### config.mk
export PLATFORM = asap7
export DESIGN_NAME = fl_lfsr_frame_gen
export DESIGN_NICKNAME = d
export VERILOG_FILES = /design/src/rtl/fl_gen_pkg.sv /design/src/rtl/fl_gen_lfsr.sv /design/src/rtl/fl_lfsr_frame_gen.sv
export SDC_FILE = /design/constraint.sdc
export NUM_CORES = 1
export LEC_CHECK = 0
export BUFFER_PORTS_ARGS = -buffer_cell BUFx4_ASAP7_75t_R
export CORE_MARGIN = 0.5
export CORE_UTILIZATION = 60
export CORNER = TC
export CTS_CLUSTER_DIAMETER = 8
export DETAILED_ROUTE_END_ITERATION = 10
export GPL_TIMING_DRIVEN = 0
export PLACE_DENSITY = 0.86
export SLEW_MARGIN = 20
export SYNTH_ARGS = -nofsm -noshare
export SYNTH_HDL_FRONTEND = slang
export SYNTH_SLANG_ARGS = --single-unit
### constraint.sdc
# times in ps, capacitances in fF
create_clock -name CLK -period 660 [get_ports CLK]
set_input_delay 132 -clock CLK [delete_from_list [all_inputs] [get_ports CLK]]
set_output_delay 132 -clock CLK [all_outputs]
set_load 2 [all_outputs]
### src/rtl/fl_gen_pkg.sv
// Shared types and helpers for the FrameLink LFSR frame generator.
// Holds the default polynomial, FSM state encoding and frame shaping math.
package fl_gen_pkg;

    localparam logic [31:0] LFSR_POLY_DEFAULT = 32'h80200003;

    typedef enum logic [1:0] {
        IDLE,
        PREP,
        SEND
    } state_t;

    typedef struct packed {
        logic [15:0] words;
        logic [15:0] rem;
    } frame_shape_t;

    // Number of bus words for len bytes and index of the last valid byte.
    function automatic frame_shape_t frame_shape(
        input logic [15:0] len,
        input int unsigned bytes
    );
        frame_shape_t s;
        s.words = 16'((32'(len) + bytes - 32'd1) / bytes);
        s.rem   = 16'((32'(len) - 32'd1) % bytes);
        return s;
    endfunction

endpackage

### src/rtl/fl_gen_lfsr.sv
// 32-bit right-shift Galois LFSR with seed load and single-step enable.
// A zero seed is replaced by 1 so the register never locks up.
module fl_gen_lfsr
    import fl_gen_pkg::*;
#(
    parameter logic [31:0] POLY     = LFSR_POLY_DEFAULT,
    parameter int          OUT_BITS = 4
) (
    input  logic                clk,
    input  logic                reset,
    input  logic                load,
    input  logic [31:0]         seed,
    input  logic                step,
    output logic [OUT_BITS-1:0] next_bits
);

    logic [31:0] value;
    logic [31:0] next;

    assign next = {1'b0, value[31:1]} ^ (value[0] ? POLY : 32'd0);
    assign next_bits = OUT_BITS'(next);

    always_ff @(posedge clk) begin
        if (reset) begin
            value <= 32'd1;
        end else if (load) begin
            value <= (seed == 32'd0) ? 32'd1 : seed;
        end else if (step) begin
            value <= next;
        end
    end

endmodule

### src/rtl/fl_lfsr_frame_gen.sv
// FrameLink single-part frame generator with LFSR-driven frame lengths.
// Payload byte j is j[7:0]; word 0 carries length and sequence number.
module fl_lfsr_frame_gen
    import fl_gen_pkg::*;
#(
    parameter int          DATA_WIDTH = 64,
    parameter int          MIN_LEN    = 64,
    parameter int          LEN_BITS   = 4,
    parameter logic [31:0] LFSR_POLY  = LFSR_POLY_DEFAULT,
    localparam int         BYTES      = DATA_WIDTH / 8,
    localparam int         REM_W      = $clog2(BYTES)
) (
    input  logic                  CLK,
    input  logic                  RESET,
    input  logic                  START,
    input  logic                  STOP,
    input  logic [31:0]           SEED,
    input  logic [15:0]           FRAME_COUNT,
    output logic                  BUSY,
    output logic [15:0]           FRAMES_SENT,
    output logic [DATA_WIDTH-1:0] TX_DATA,
    output logic [REM_W-1:0]      TX_REM,
    output logic                  TX_SOF_N,
    output logic                  TX_SOP_N,
    output logic                  TX_EOF_N,
    output logic                  TX_EOP_N,
    output logic                  TX_SRC_RDY_N,
    input  logic                  TX_DST_RDY_N
);

    state_t              state;
    state_t              state_next;
    logic [LEN_BITS-1:0] lfsr_bits;
    logic [15:0]         len;
    logic [15:0]         word_cnt;
    logic [15:0]         frames_sent;
    logic [15:0]         frame_count;
    logic                stop_pend;
    logic                busy;
    logic [15:0]         words;
    logic [15:0]         rem_all;
    logic                idle_start;
    logic                xfer;
    logic                last;
    logic                eof_xfer;
    logic [15:0]         sent_next;
    logic                finish;
    logic                sof_n;
    logic                eof_n;

    assign {words, rem_all} = frame_shape(len, BYTES);

    assign idle_start = (state == IDLE) && START;
    assign xfer       = (state == SEND) && !TX_DST_RDY_N;
    assign last       = (word_cnt == words - 16'd1);
    assign eof_xfer   = xfer && last;
    assign sent_next  = frames_sent + 16'd1;
    assign finish     = eof_xfer &&
                        (stop_pend || STOP ||
                         (frame_count != 16'd0 &&
                          sent_next == frame_count));

    fl_gen_lfsr #(
        .POLY     (LFSR_POLY),
        .OUT_BITS (LEN_BITS)
    ) u_lfsr (
        .clk       (CLK),
        .reset     (RESET),
        .load      (idle_start),
        .seed      (SEED),
        .step      (state == PREP),
        .next_bits (lfsr_bits)
    );

    always_ff @(posedge CLK) begin
        if (RESET) begin
            state <= IDLE;
        end else begin
            state <= state_next;
        end
    end

    always_comb begin
        state_next = state;
        unique case (state)
            IDLE: if (START) state_next = PREP;
            PREP: state_next = SEND;
            SEND: if (eof_xfer) state_next = finish ? IDLE : PREP;
            default: state_next = IDLE;
        endcase
    end

    always_ff @(posedge CLK) begin
        if (RESET) begin
            len         <= 16'd0;
            word_cnt    <= 16'd0;
            frames_sent <= 16'd0;
            frame_count <= 16'd0;
            stop_pend   <= 1'b0;
            busy        <= 1'b0;
        end else begin
            if (idle_start) begin
                frame_count <= FRAME_COUNT;
                frames_sent <= 16'd0;
                stop_pend   <= 1'b0;
                busy        <= 1'b1;
            end
            if (state == PREP) begin
                len      <= 16'(MIN_LEN) + 16'(lfsr_bits);
                word_cnt <= 16'd0;
            end
            if (xfer) begin
                if (last) begin
                    frames_sent <= sent_next;
                end else begin
                    word_cnt <= word_cnt + 16'd1;
                end
            end
            if (busy && STOP) begin
                stop_pend <= 1'b1;
            end
            if (finish) begin
                busy      <= 1'b0;
                stop_pend <= 1'b0;
            end
        end
    end

    // The sequence number always equals frames_sent, so one register serves both.
    always_comb begin
        TX_SRC_RDY_N = 1'b1;
        sof_n        = 1'b1;
        eof_n        = 1'b1;
        TX_REM       = '0;
        TX_DATA      = '0;
        if (state == SEND) begin
            TX_SRC_RDY_N = 1'b0;
            sof_n        = (word_cnt != 16'd0);
            eof_n        = !last;
            if (last) begin
                TX_REM = REM_W'(rem_all);
            end
            for (int k = 0; k < BYTES; k++) begin
                TX_DATA[8*k +: 8] =
                    8'(32'(word_cnt) * 32'(BYTES) + 32'(k));
            end
            if (word_cnt == 16'd0) begin
                TX_DATA[15:0]  = len;
                TX_DATA[31:16] = frames_sent;
            end
        end
    end

    assign TX_SOF_N    = sof_n;
    assign TX_SOP_N    = sof_n;
    assign TX_EOF_N    = eof_n;
    assign TX_EOP_N    = eof_n;
    assign BUSY        = busy;
    assign FRAMES_SENT = frames_sent;

endmodule

=== After elaboration in Yosys (flattened, before gate mapping) ===
Cells that the tools add are included.
Widths: inputs -> output; s select.

* Add/subtract/negate cells: 14
* $mul: 0
* Reduce and logical (&&, ||, !) cells: 19
* $lt $le $gt $ge: 0
* Bitwise logic cells: 1
* Multiplexer cells: 23
* Divide/modulo/power cells: 0
* Shift-type cells: 0
* Eq/ne operators: 6

{| class="wikitable"
|+ Operators by type and width
! operator !! number
|-
| $mux 32 || 5
|-
| $mux 16 || 6
|-
| $mux 64 || 1
|-
| $add 16x1->16 const B || 2
|-
| $add 8x3->8 const B || 4
|-
| $eq 16x16->1 || 2
|-
| $logic_not 32->1 || 1
|-
| $reduce_bool 16->1 || 2
|-
| $xor 31x32->32 || 1
|-
| $add 8x2->8 const B || 2
|-
| $logic_not 16->1 || 1
|-
| $sub 9x1->10 const B || 1
|-
| $add 8x4->9 const B || 1
|-
| $add 7x4->8 const A || 1
|-
| $add 8x1->8 const B || 1
|-
| $sub 7x2->8 const B || 1
|-
| $logic_and 1x1->1 || 6
|-
| $mux 1 || 6
|-
| $mux 3 || 2
|-
| $pmux 2 s3 || 1
|-
| $mux 2 || 2
|-
| $ne 2x2->1 const B || 2
|-
| $reduce_bool 2->1 || 2
|-
| $sub 3x1->3 const B || 1
|-
| other kinds (7) || 9
|}

* Logic and storage cells: 71
* Input port bits: 53
* Output and inout bits: 89
* Memory bits (writable): 0
* Bits in latches: 0
* Memory bits (read-only): 0
* Memories kept: 0
* Bits in registers: 92

=== Longest topological paths before layout ===
Gate-level depths: netlist of the first run.

* Depth in word-level cells: 9
* Depth in mapped cells: 10
* Gate-level depth less buffers: 6

=== By module ===
Synthesis of the first run repeated with hierarchy kept, for this count alone.

* Cells, all modules: 711
* Area, all modules: 85.920 um^2

{| class="wikitable"
|+ Modules (own cells, without submodules)
! module !! instances !! area each (um^2) !! cells each !! seq. area each (um^2)
|-
| fl_lfsr_frame_gen || 1 || 58.437 || 495 || 16.621
|-
| fl_gen_lfsr || 1 || 27.483 || 216 || 9.331
|}

=== Worst setup path before layout of the first run ===
No wires, ideal clock.

* Kind: register to output
* Start point: register word_cnt[5]
* End point: output TX_EOP_N
* Cell stages (with the launch flop): 10
* Required time: 528.0 ps
* Path buffers: 4
* Path slack: 166.0 ps
* Data arrival time: 362.0 ps
* Path through: DFFHQNx1 -> OR5x1 -> OR4x1 -> AO21x1 -> BUFx2 -> AOI211x1 -> BUFx2 -> BUFx2 -> NAND2x1 -> BUFx2

* Cells in the longest elaborated chain, start to end: 3

{| class="wikitable"
|+ Ends and longest elaborated chain
! element !! RTL line !! text
|-
| start: declaration || fl_lfsr_frame_gen.sv:35 || <nowiki>logic [15:0] word_cnt;</nowiki>
|-
| start signal: assignment || fl_lfsr_frame_gen.sv:116 || <nowiki>word_cnt <= word_cnt + 16'd1;</nowiki>
|-
| $eq 16x16->1 || fl_lfsr_frame_gen.sv:55 || <nowiki>assign last = (word_cnt == words - 16'd1);</nowiki>
|-
| $logic_not 1->1 || fl_lfsr_frame_gen.sv:139 || <nowiki>eof_n = !last;</nowiki>
|-
| $mux 1 || fl_lfsr_frame_gen.sv:136 || <nowiki>if (state == SEND) begin</nowiki>
|-
| end: declaration || fl_lfsr_frame_gen.sv:26 || <nowiki>output logic TX_EOP_N,</nowiki>
|}

No other way between the ends.

=== Final worst setup path of the first run ===
* Start point: register word_cnt[6]
* End point: output TX_EOP_N

Same word-level chain as after synthesis.

==> results.md, run 1 <==
- Outcome: finished clean
- Worst path required time: 528 ps
- Commonest register cell after synthesis: DFFHQNx1
- Kind of cell adding the most delay to the critical path: buffers and inverters
- # diodes: 0
- Area grow syn2layout: 20.5%
- Min-Delay Startpoint: word_cnt[0]
- # clock sinks: 89
- Max-cap violations: 0
- CTS Buf Count: 9
- Mapped Cells: 750
- Slowest cell on crit path: DFFHQNx1
- Die footprint: 172 um2
- Worst slew pin tran: 95.5 ps
- Hold crit path type: register to register
- Final core utilization: 74.1%
- Worst endpoint data arrival time: 503 ps
- RR Startpoint: word_cnt[6]
- Die Wd: 13.1 um
- RSZ-0062 raised after global routing: false
- Commonest non-fill, non-tap cell in the layout: BUFx4
- Avg Vias per Cell: 7.77
- Period Utilization, post-route: 96.3%
- Hold path cells: 1
- Placed Area: 104 um2
- Commonest non-fill, non-tap cells in the layout: BUFx4, INVx1, BUFx2, DFFHQNx1, AND3x1
- CTS Buffer Depth: 2
- First-pass DRT Iterations: 4
- Min cycle time layout: 635 ps
- Crit. End Element: output port
- Syn Area/Cell: 0.117 um2
- Port Buffers: 134
- Post-synth top area cell: DFFHQNx1
- Post-layout instance area: 106 um2
- Layout Cells excl Fill: 993
- Placement Rows: 44
- Critical path's largest stage delay: 71 ps
- Core area: 143 um2
- Max FO, Critical Path: 10
- Dpl hpwl: 1640 um
- Synth top area cells: DFFHQNx1, BUFx2, AO221x1
- Static leakage: 105 nW
- DRC viols: 0
- Slew Limit Fails: 0
- First-pass GRT wire length: 3340 um
- Post-synth top area share: 29.5%
- Fmax: 1.57 GHz
- Post-CTS Resized: 0
- Worst clock skew: 4.31 ps
- IO Pins: 142
- RD Place Congestion: 0.559
- H-tree depth: 3
- Most frequent CP cell: BUFx2
- Largest net degree at the start of global routing: 18
- Post-synthesis register bit count: 89
- Post-CTS setup repair buffer count: 0
- CP Cell Sequence: OR5x1 > OR4x1 > AO21x1 > BUFx2 > AOI211x1 > BUFx2 > BUFx2 > NAND2x1 > BUFx2 > BUFx4
- Initial DRC count: 239
- Wirelength per Cell: 2.15 um
- P per Cell Area: 3590 mW/mm2
- Vias in the first global route: 7046
- Asr flop ratio synth: 0%
- Path depth of the worst reg2reg path: 9
- Rel. slew slack: 70.2%
- CTS root buffer: BUFx4
- Clock Latency Late Sink: 66 ps
- Yosys warnings: 1
- Die height: 13.1 um
- Share of post-route cells with drive strength above 1: 38.6%
- Total routed wirelength: 2130 um
- CTS tree: done
- Hold Path End: word_cnt[0]
- Final #Nets: 953
- Crit path kind: register to output port
- Worst path bufs/invs: 5
- Seq/Total Area, Yosys: 29.5%
- Placed cell count: 977
- Clock-pin slew on the worst setup and hold paths: 25 ps
- # setup viols final: 0
- Vias: 7715
- Synth unique cells: 34
- Peak VDD IR: 1120 uV
- Setup TNS: 0 ps
- Flop2flop setup slack: 236 ps
- Startpoint types: register
- Mapped Area: 88.0 um2
- Critical R2R Capture: word_cnt[3]
- Hold-fix buffers at CTS: 0
- Fin. Hold Viols: 0
- Starting Density: 61.5%
- Gr ovfl total: 0
- Gr usage total: 15.5%
- Antenna-violating nets left: 0
## worst max-delay path by stage
stage / cells past startpoint / slack (ps) / endpoint / from
after CTS: 10 / 30 / TX_EOP_N / word_cnt[6]
after global placement: 10 / 106 / TX_EOP_N / word_cnt[5]
after global routing: 10 / 13 / TX_EOP_N / word_cnt[6]
final: 10 / 25 / TX_EOP_N / word_cnt[6]
after detailed placement: 10 / 105 / TX_EOP_N / word_cnt[6]
after floorplan: 9 / 166 / TX_EOP_N / word_cnt[5]
## layout make-up
class	count	area, um2
Buffer	108	8.11
Clock buffer	14	1.41
Clock inverter	2	0.146
Fill cell	773	37.1
Inverter	110	4.81
Multi-Input combinational cell	442	49.1
Sequential cell	89	26.0
Tap cell	88	2.57
Tie cell	6	0.262
Timing Repair Buffer	134	13.7
## cells in the mapped netlist (2+ instances only)
cell type / number
AND2x2: 5
AND3x1: 47
AND4x1: 12
AND5x1: 14
AO211x2: 8
AO21x1: 39
AO221x1: 36
AO32x1: 4
AOI211x1: 3
AOI21x1: 10
BUFx2: 104
BUFx6f: 3
DFFHQNx1: 89
INVx1: 110
NAND2x1: 28
NAND3x1: 2
NOR2x1: 31
NOR3x1: 5
OA211x2: 27
OA21x2: 11
OAI21x1: 25
OAI22x1: 8
OR2x2: 10
OR3x1: 39
OR4x1: 34
OR5x1: 12
XNOR2x2: 19
XOR2x2: 9
## power by group
part	switching, W	total, W	internal [W]
clock	0.0000531	0.0000911	0.0000380
combinational	0.0000551	0.000106	0.0000511
sequential	0.00000893	0.000183	0.000174
total	0.000117	0.000381	0.000263
## cell families after synthesis
group                     after synthesis  share of synthesized area [%]
and+or+nand+nor                       239                           26.0
xor gates and xnor gates               28                           5.10
buffers and inverters                 218                           14.7
DFF                                    89                           29.5
other                                   1                         0.0497
AOI/OAI and AO/OA                     175                           24.7
## layer usage
metal	part of all wire, %	global-route usage, %	up-vias	wire (um)
M1	-	-	2898	-
M2	34	34.3	4051	721
M3	50	32.8	671	1070
M4	13	3.20	95	268
M5	3.1	4.28	0	66
M6	0	0	0	0
M7	0	0	-	0
## sequential cells by signal, summed over array words and instances, names as in the netlist
register      count
word_cnt         16
frame_count      16
len               5
FRAMES_SENT      16
u_lfsr.value     32
BUSY              1
stop_pend         1
state             2
## metrics by stage
| step | power, W | setup slack [ps] | hold slack, ps |
|---|---|---|---|
| after global routing | 0.000390 | 13.0 | 68.7 |
| after detailed placement | 0.000294 | 105 | 65.0 |
| after global placement | 0.000293 | 106 | 64.8 |
| after CTS | 0.000380 | 29.6 | 64.5 |
| final | 0.000381 | 24.7 | 65.1 |
| after floorplan | 0.000269 | 166 | 61.8 |
(Power assumes the default switching activity.)
==> run 2: changes to the inputs <==
--- a/config.mk
+++ b/config.mk
@@ -16,4 +16,6 @@
 export SLEW_MARGIN = 20
 export SYNTH_ARGS = -nofsm -noshare
 export SYNTH_HDL_FRONTEND = slang
+export SYNTH_HIERARCHICAL = 1
+export SYNTH_MINIMUM_KEEP_SIZE = 0
 export SYNTH_SLANG_ARGS = --single-unit
==> results.md, run 2 <==
- Register area: 26.0 um2 (unchanged)
- CTS Buffer Depth: 2 (unchanged)
- Yosys warnings: 33 (+32)
- Area grow syn2layout: 21.2%
- Peak VDD IR: 1180 uV (+5.5%)
- Initial DRC count: 195 (-18%)
- Mapped Area: 85.9 um2 (-2.3%)
- Hold_ws: 53.1 ps (-11.9 ps)
- Vias: 6940 (-10%)
- Path depth of the worst reg2reg path: 10 (+1)
- Synth unique cells: 39 (+15%)
- Worst endpoint data arrival time: 440 ps (-64 ps)
- Fin. Hold Viols: 0 (unchanged)
- Worst path required time: 528 ps (about the same)
- Gr usage total: 14.2% (-1.2 points)
- Multi-input gate area in the final layout: 49.5 um2 (+0.83%)
- Die footprint: 168 um2 (-2.2%)
- Crit path kind: register to output port
- Antenna-violating nets left: 0 (unchanged)
- Die Wd: 13.0 um (-1.1%)
- Hold crit path type: register to register
- RD Place Congestion: 0.545 (-2.4%)
- Crit. End Element: output port
- Vias in the first global route: 6380 (-9.5%)
- Avg Vias per Cell: 7.27 (-6.5%)
- Seq/Total Area, Yosys: 30.2% (+0.71 points)
- Startpoint types: register
- DRC viols: 0 (unchanged)
- Clock-pin slew on the worst setup and hold paths: 27 ps (+2 ps)
- Max-cap violations: 0 (unchanged)
- CTS Buf Count: 9 (unchanged)
- Placement Rows: 44 (unchanged)
- Outcome: finished clean
- Total routed wirelength: 1920 um (-9.7%)
- Slew Limit Fails: 0 (unchanged)
- Port Buffers: 135 (+0.75%)
- Period Utilization, post-route: 86.6% (-9.7 points)
- Max FFs per register: 32 (unchanged)
- Top reg by flops: u_lfsr/value
- Synth top area cells: DFFHQNx1, OA211x2, NAND2x1
- P per Cell Area: 3700 mW/mm2 (+3.0%)
- Asr flop ratio synth: 0% (unchanged)
- Starting Density: 60.9% (-0.62 points)
- Clock Latency Late Sink: 66 ps (about the same)
- Largest net degree at the start of global routing: 18 (unchanged)
- Hold path cells: 1 (unchanged)
- Core area: 141 um2 (-1.3%)
- Post-synthesis register bit count: 89 (unchanged)
- First-pass GRT wire length: 3040 um (-8.8%)
- Post-CTS Resized: 0 (unchanged)
- # fillers: 770 (-0.39%)
- First-pass DRT Iterations: 4 (unchanged)
- Placed Area: 102 um2 (-1.9%)
- CTS root buffer: BUFx4
- H-tree depth: 3 (unchanged)
- Rel. slew slack: 62.3% (-7.9 points)
- Setup TNS: 0 ps (unchanged)
- Static leakage: 113 nW (+7.2%)
- Share of post-route cells with drive strength above 1: 50.5% (+12 points)
- Post-CTS setup repair buffer count: 0 (unchanged)
- Post-synth top area cell: DFFHQNx1
- RSZ-0062 raised after global routing: false
- Final #Nets: 915 (-4.0%)
- Post-synth top area share: 30.2% (+0.71 points)
- Max FO, Critical Path: 11 (+1)
- Die height: 13.0 um (-1.1%)
- IO Pins: 142 (unchanged)
- Wirelength per Cell: 2.01 um (-6.1%)
- Worst clock skew: 4.08 ps (-0.234 ps)
- Post-layout instance area: 104 um2 (-1.7%)
- Commonest non-fill, non-tap cells in the layout: BUFx4, DFFHQNx1, BUFx2, INVx1, NAND2x1
- Dpl hpwl: 1510 um (-8.0%)
- Mapped Cells: 711 (-5.2%)
- Fmax: 1.75 GHz (+11%)
- Min cycle time layout: 572 ps (-63.8 ps)
- Syn Area/Cell: 0.121 um2 (+3.0%)
- Commonest cells in the netlist: DFFHQNx1, BUFx2, INVx1
- Gr ovfl total: 0 (unchanged)
- Worst slew pin tran: 121 ps (+25.2 ps)
- CTS tree: done
- Hold-fix buffers at CTS: 0 (unchanged)
- # setup viols final: 0 (unchanged)
- # diodes: 0 (unchanged)
- # clock sinks: 89 (unchanged)
- Commonest register cell after synthesis: DFFHQNx1
- Most common cell in the netlist: DFFHQNx1
- Commonest non-fill, non-tap cell in the layout: BUFx4
==> run 2: final timing paths <==
check              startpoint                to  slack, ps
setup / recovery  word_cnt[4]          TX_SOP_N         88
hold / removal           BUSY              BUSY         53
setup reg to reg     state[0]  u_lfsr/value[20]        250
hold reg to reg          BUSY              BUSY         53
==> run 2: power breakdown <==
part	switching, W	internal [W]	total, W
clock network	0.0000539	0.0000427	0.0000966
logic	0.0000472	0.0000590	0.000106
registers	0.00000910	0.000173	0.000182
total	0.000110	0.000275	0.000385
==> run 2: area by class of cell <==
type / instances / share of cell area (%)
Tap cell: 88 / 2.46
Clock inverter: 1 / 0.0700
Clock buffer: 15 / 1.55
Tie cell: 6 / 0.252
Timing Repair Buffer: 135 / 13.2
Buffer: 83 / 7.01
Multi-Input combinational cell: 469 / 47.5
Sequential cell: 89 / 24.9
Inverter: 69 / 3.02
==> run 2: per-stage QoR <==
step	instances	setup WS [ps]	power, W	util [%]
6_report	955	88.5	0.000385	73.8
5_1_grt	955	78.6	0.000394	73.8
4_1_cts	955	92.5	0.000384	73.8
3_5_place_dp	939	166	0.000294	72.6
3_3_place_gp	939	168	0.000293	72.6
2_1_floorplan	716	215	0.000271	-
==> run 2: logic make-up after synthesis <==
family | after synthesis | share of synthesized area, %
AOI/OAI and AO/OA | 174 | 22.7
xor gates and xnor gates | 31 | 5.79
buffers and inverters | 152 | 12.2
DFF | 89 | 30.2
other | 1 | 0.0509
and+or+nand+nor | 264 | 29.1
==> run 2: routing by layer <==
| layer | routed length (um) | share of wire, % | track usage [%] |
|---|---|---|---|
| M2 | 691 | 36 | 32.3 |
| M3 | 972 | 51 | 30.0 |
| M4 | 215 | 11 | 3.33 |
| M5 | 45 | 2.3 | 3.15 |
| M6 | 0 | 0 | 0 |
| M7 | 0 | 0 | 0 |
==> run 2: worst max-delay path, cell delays in order (launching register included) <==
cell and delay, ps:
DFFHQNx1 78, AND4x1 42, AND5x1 42, AND5x1 51, AND3x1 44, NAND2x1 48, BUFx2 39, BUFx4 27
==> run 3: changes to the inputs <==
--- a/config.mk
+++ b/config.mk
@@ -6,12 +6,12 @@
 export NUM_CORES = 1
 export LEC_CHECK = 0
 export BUFFER_PORTS_ARGS = -buffer_cell BUFx4_ASAP7_75t_R
-export CORE_MARGIN = 0.5
 export CORE_UTILIZATION = 60
 export CORNER = TC
 export CTS_CLUSTER_DIAMETER = 8
 export DETAILED_ROUTE_END_ITERATION = 10
 export GPL_TIMING_DRIVEN = 0
+export MAX_ROUTING_LAYER = M5
 export PLACE_DENSITY = 0.86
 export SLEW_MARGIN = 20
 export SYNTH_ARGS = -nofsm -noshare
==> results.md, run 3 (synthesis gave the netlist of run 2 again) <==
- First-pass GRT wire length: 3210 um (+5.4%)
- Gr usage total: 16.5% (+2.3 points)
- Max FFs per register: 32 (unchanged)
- Top reg by flops: u_lfsr/value
- Period Utilization, post-route: 87.9% (+1.3 points)
- Path depth of the worst reg2reg path: 10 (unchanged)
- Final core utilization: 73.8% (about the same)
- Min cycle time layout: 580 ps (+8.89 ps)
- Crit path kind: register to output port
- Placement Rows: 44 (unchanged)
- Fin. Hold Viols: 0 (unchanged)
- # fillers: 760 (-1.3%)
- Share of post-route cells with drive strength above 1: 50.5% (unchanged)
- CTS root buffer: BUFx4
- Port Buffers: 135 (unchanged)
- Setup TNS: 0 ps (unchanged)
- Hold crit path type: register to register
- Avg Vias per Cell: 7.34 (+1.0%)
- H-tree depth: 3 (unchanged)
- Hold-fix buffers at CTS: 0 (unchanged)
- First-pass DRT Iterations: 4 (unchanged)
- # diodes: 0 (unchanged)
- Starting Density: 60.6% (-0.28 points)
- Post-CTS Resized: 0 (unchanged)
- Hold Path End: BUSY
- Commonest non-fill, non-tap cell in the layout: BUFx4
- Clock-pin slew on the worst setup and hold paths: 27 ps (about the same)
- Startpoint types: register
- CTS tree: done
- Final #Nets: 915 (unchanged)
- RR Startpoint: state[0]
- Max-cap violations: 0 (unchanged)
- Total routed wirelength: 2020 um (+4.9%)
- Routed wl M3: 976 um (+0.41%)
- Critical R2R Capture: u_lfsr/value[23]
- Die Wd: 14.0 um (+7.7%)
- Die footprint: 195 um2 (+16%)
- # clock sinks: 89 (unchanged)
- Flop2flop setup slack: 247 ps (-3 ps)
- Outcome: finished clean
- Worst clock skew: 6.32 ps (+2.24 ps)
- Vias in the first global route: 6597 (+3.4%)
- CTS Buf Count: 9 (unchanged)
- CP startpoint: word_cnt[4]
- Antenna-violating nets left: 0 (unchanged)
- Fmax: 1.72 GHz (-1.5%)
- Die height: 14.0 um (+7.7%)
- Post-CTS setup repair buffer count: 0 (unchanged)
- RD Place Congestion: 0.630 (+15%)
- Max FO, Critical Path: 11 (unchanged)
- RSZ-0062 raised after global routing: false
- Hold_ws: 53.6 ps (+0.488 ps)
- Commonest non-fill, non-tap cells in the layout: BUFx4, DFFHQNx1, BUFx2, INVx1, NAND2x1
- Dpl hpwl: 1570 um (+4.1%)
- CTS Buffer Depth: 2 (unchanged)
- Hold path cells: 1 (unchanged)
- # setup viols final: 0 (unchanged)
- Core area: 142 um2 (+0.45%)
- Wirelength per Cell: 2.11 um (+4.9%)
- P per Cell Area: 3850 mW/mm2 (+4.2%)
- Gr ovfl total: 0 (unchanged)
- Post-layout instance area: 105 um2 (+0.43%)
- Max Used Layer: M5
- DRC viols: 0 (unchanged)
- Peak VDD IR: 1340 uV (+14%)
- Wl on M2: 750 um (+8.5%)
- Largest net degree at the start of global routing: 18 (unchanged)
- Min-Delay Startpoint: BUSY
- Initial DRC count: 141 (-28%)
- Area grow syn2layout: 21.8%
- Slew Limit Fails: 0 (unchanged)
- Worst slew pin tran: 123 ps (+2.58 ps)
- Worst path required time: 528 ps (about the same)
- Crit. End Element: output port
- M4 WL post-DR: 223 um (+3.7%)
- Static leakage: 114 nW (+0.73%)
- Worst endpoint data arrival time: 448 ps (+9 ps)
- IO Pins: 142 (unchanged)
- Rel. slew slack: 61.5% (-0.81 points)
- Placed Area: 102 um2 (unchanged)
- Clock Latency Late Sink: 68 ps (+2 ps)
- Vias: 7010 (+1.0%)
run 3: changes by cell type in the layout (fill, tap and decap cells not counted):
cell	delta
BUFx10	+1
BUFx2	-2
BUFx24	+1
BUFx4f	-1
INVx3	+1
run 3: through the flow:
| stage | total power (W) | instances | setup WS (ps) |
|---|---|---|---|
| final | 0.000403 | 955 | 79.6 |
| after global routing | 0.000412 | 955 | 70.5 |
| after CTS | 0.000403 | 955 | 82.3 |
| after detailed placement | 0.000294 | 939 | 159 |
| after global placement | 0.000293 | 939 | 161 |
| after floorplan | 0.000271 | 716 | 215 |
run 3: worst max path at each step:
stage	slack, ps	end
2_1_floorplan	215	TX_SOP_N
3_3_place_gp	161	TX_SOP_N
3_5_place_dp	159	TX_SOP_N
4_1_cts	82	TX_SOP_N
5_1_grt	70	TX_SOP_N
6_report	80	TX_SOP_N
run 3: critical path, cell delays in order, from the launching register on:
cell and delay (ps):
DFFHQNx1 79, AND4x1 44, AND5x1 42, AND5x1 51
AND3x1 47, NAND2x1 50, BUFx2 39, BUFx4 27
run 3: metal layers:
metal	vias to the layer above	track usage [%]
M5	0	3.56
M6	0	-
M7	-	-
M1	2699	-
M4	88	3.02
M3	522	25.8
M2	3701	29.3
run 3: where the power goes:
part | internal, W | total [W] | leakage [nW] | switching, W
combinational | 0.0000590 | 0.000106 | 91.2 | 0.0000473
sequential | 0.000173 | 0.000182 | 19.8 | 0.00000904
clock | 0.0000590 | 0.000115 | 2.83 | 0.0000556
total | 0.000291 | 0.000403 | 114 | 0.000112
run 3: area by class of cell:
cell class | instances | area (um2) | share of cell area (%)
tie | 6 | 0.262 | 0.251
sequential | 89 | 26.0 | 24.8
inverter | 69 | 3.15 | 3.01
buffer | 83 | 7.30 | 6.98
clock inverter | 2 | 0.146 | 0.139
tap | 88 | 2.57 | 2.45
multi-input combinational | 469 | 49.5 | 47.3
timing repair buffer | 135 | 13.8 | 13.2
clock buffer | 14 | 2.00 | 1.91
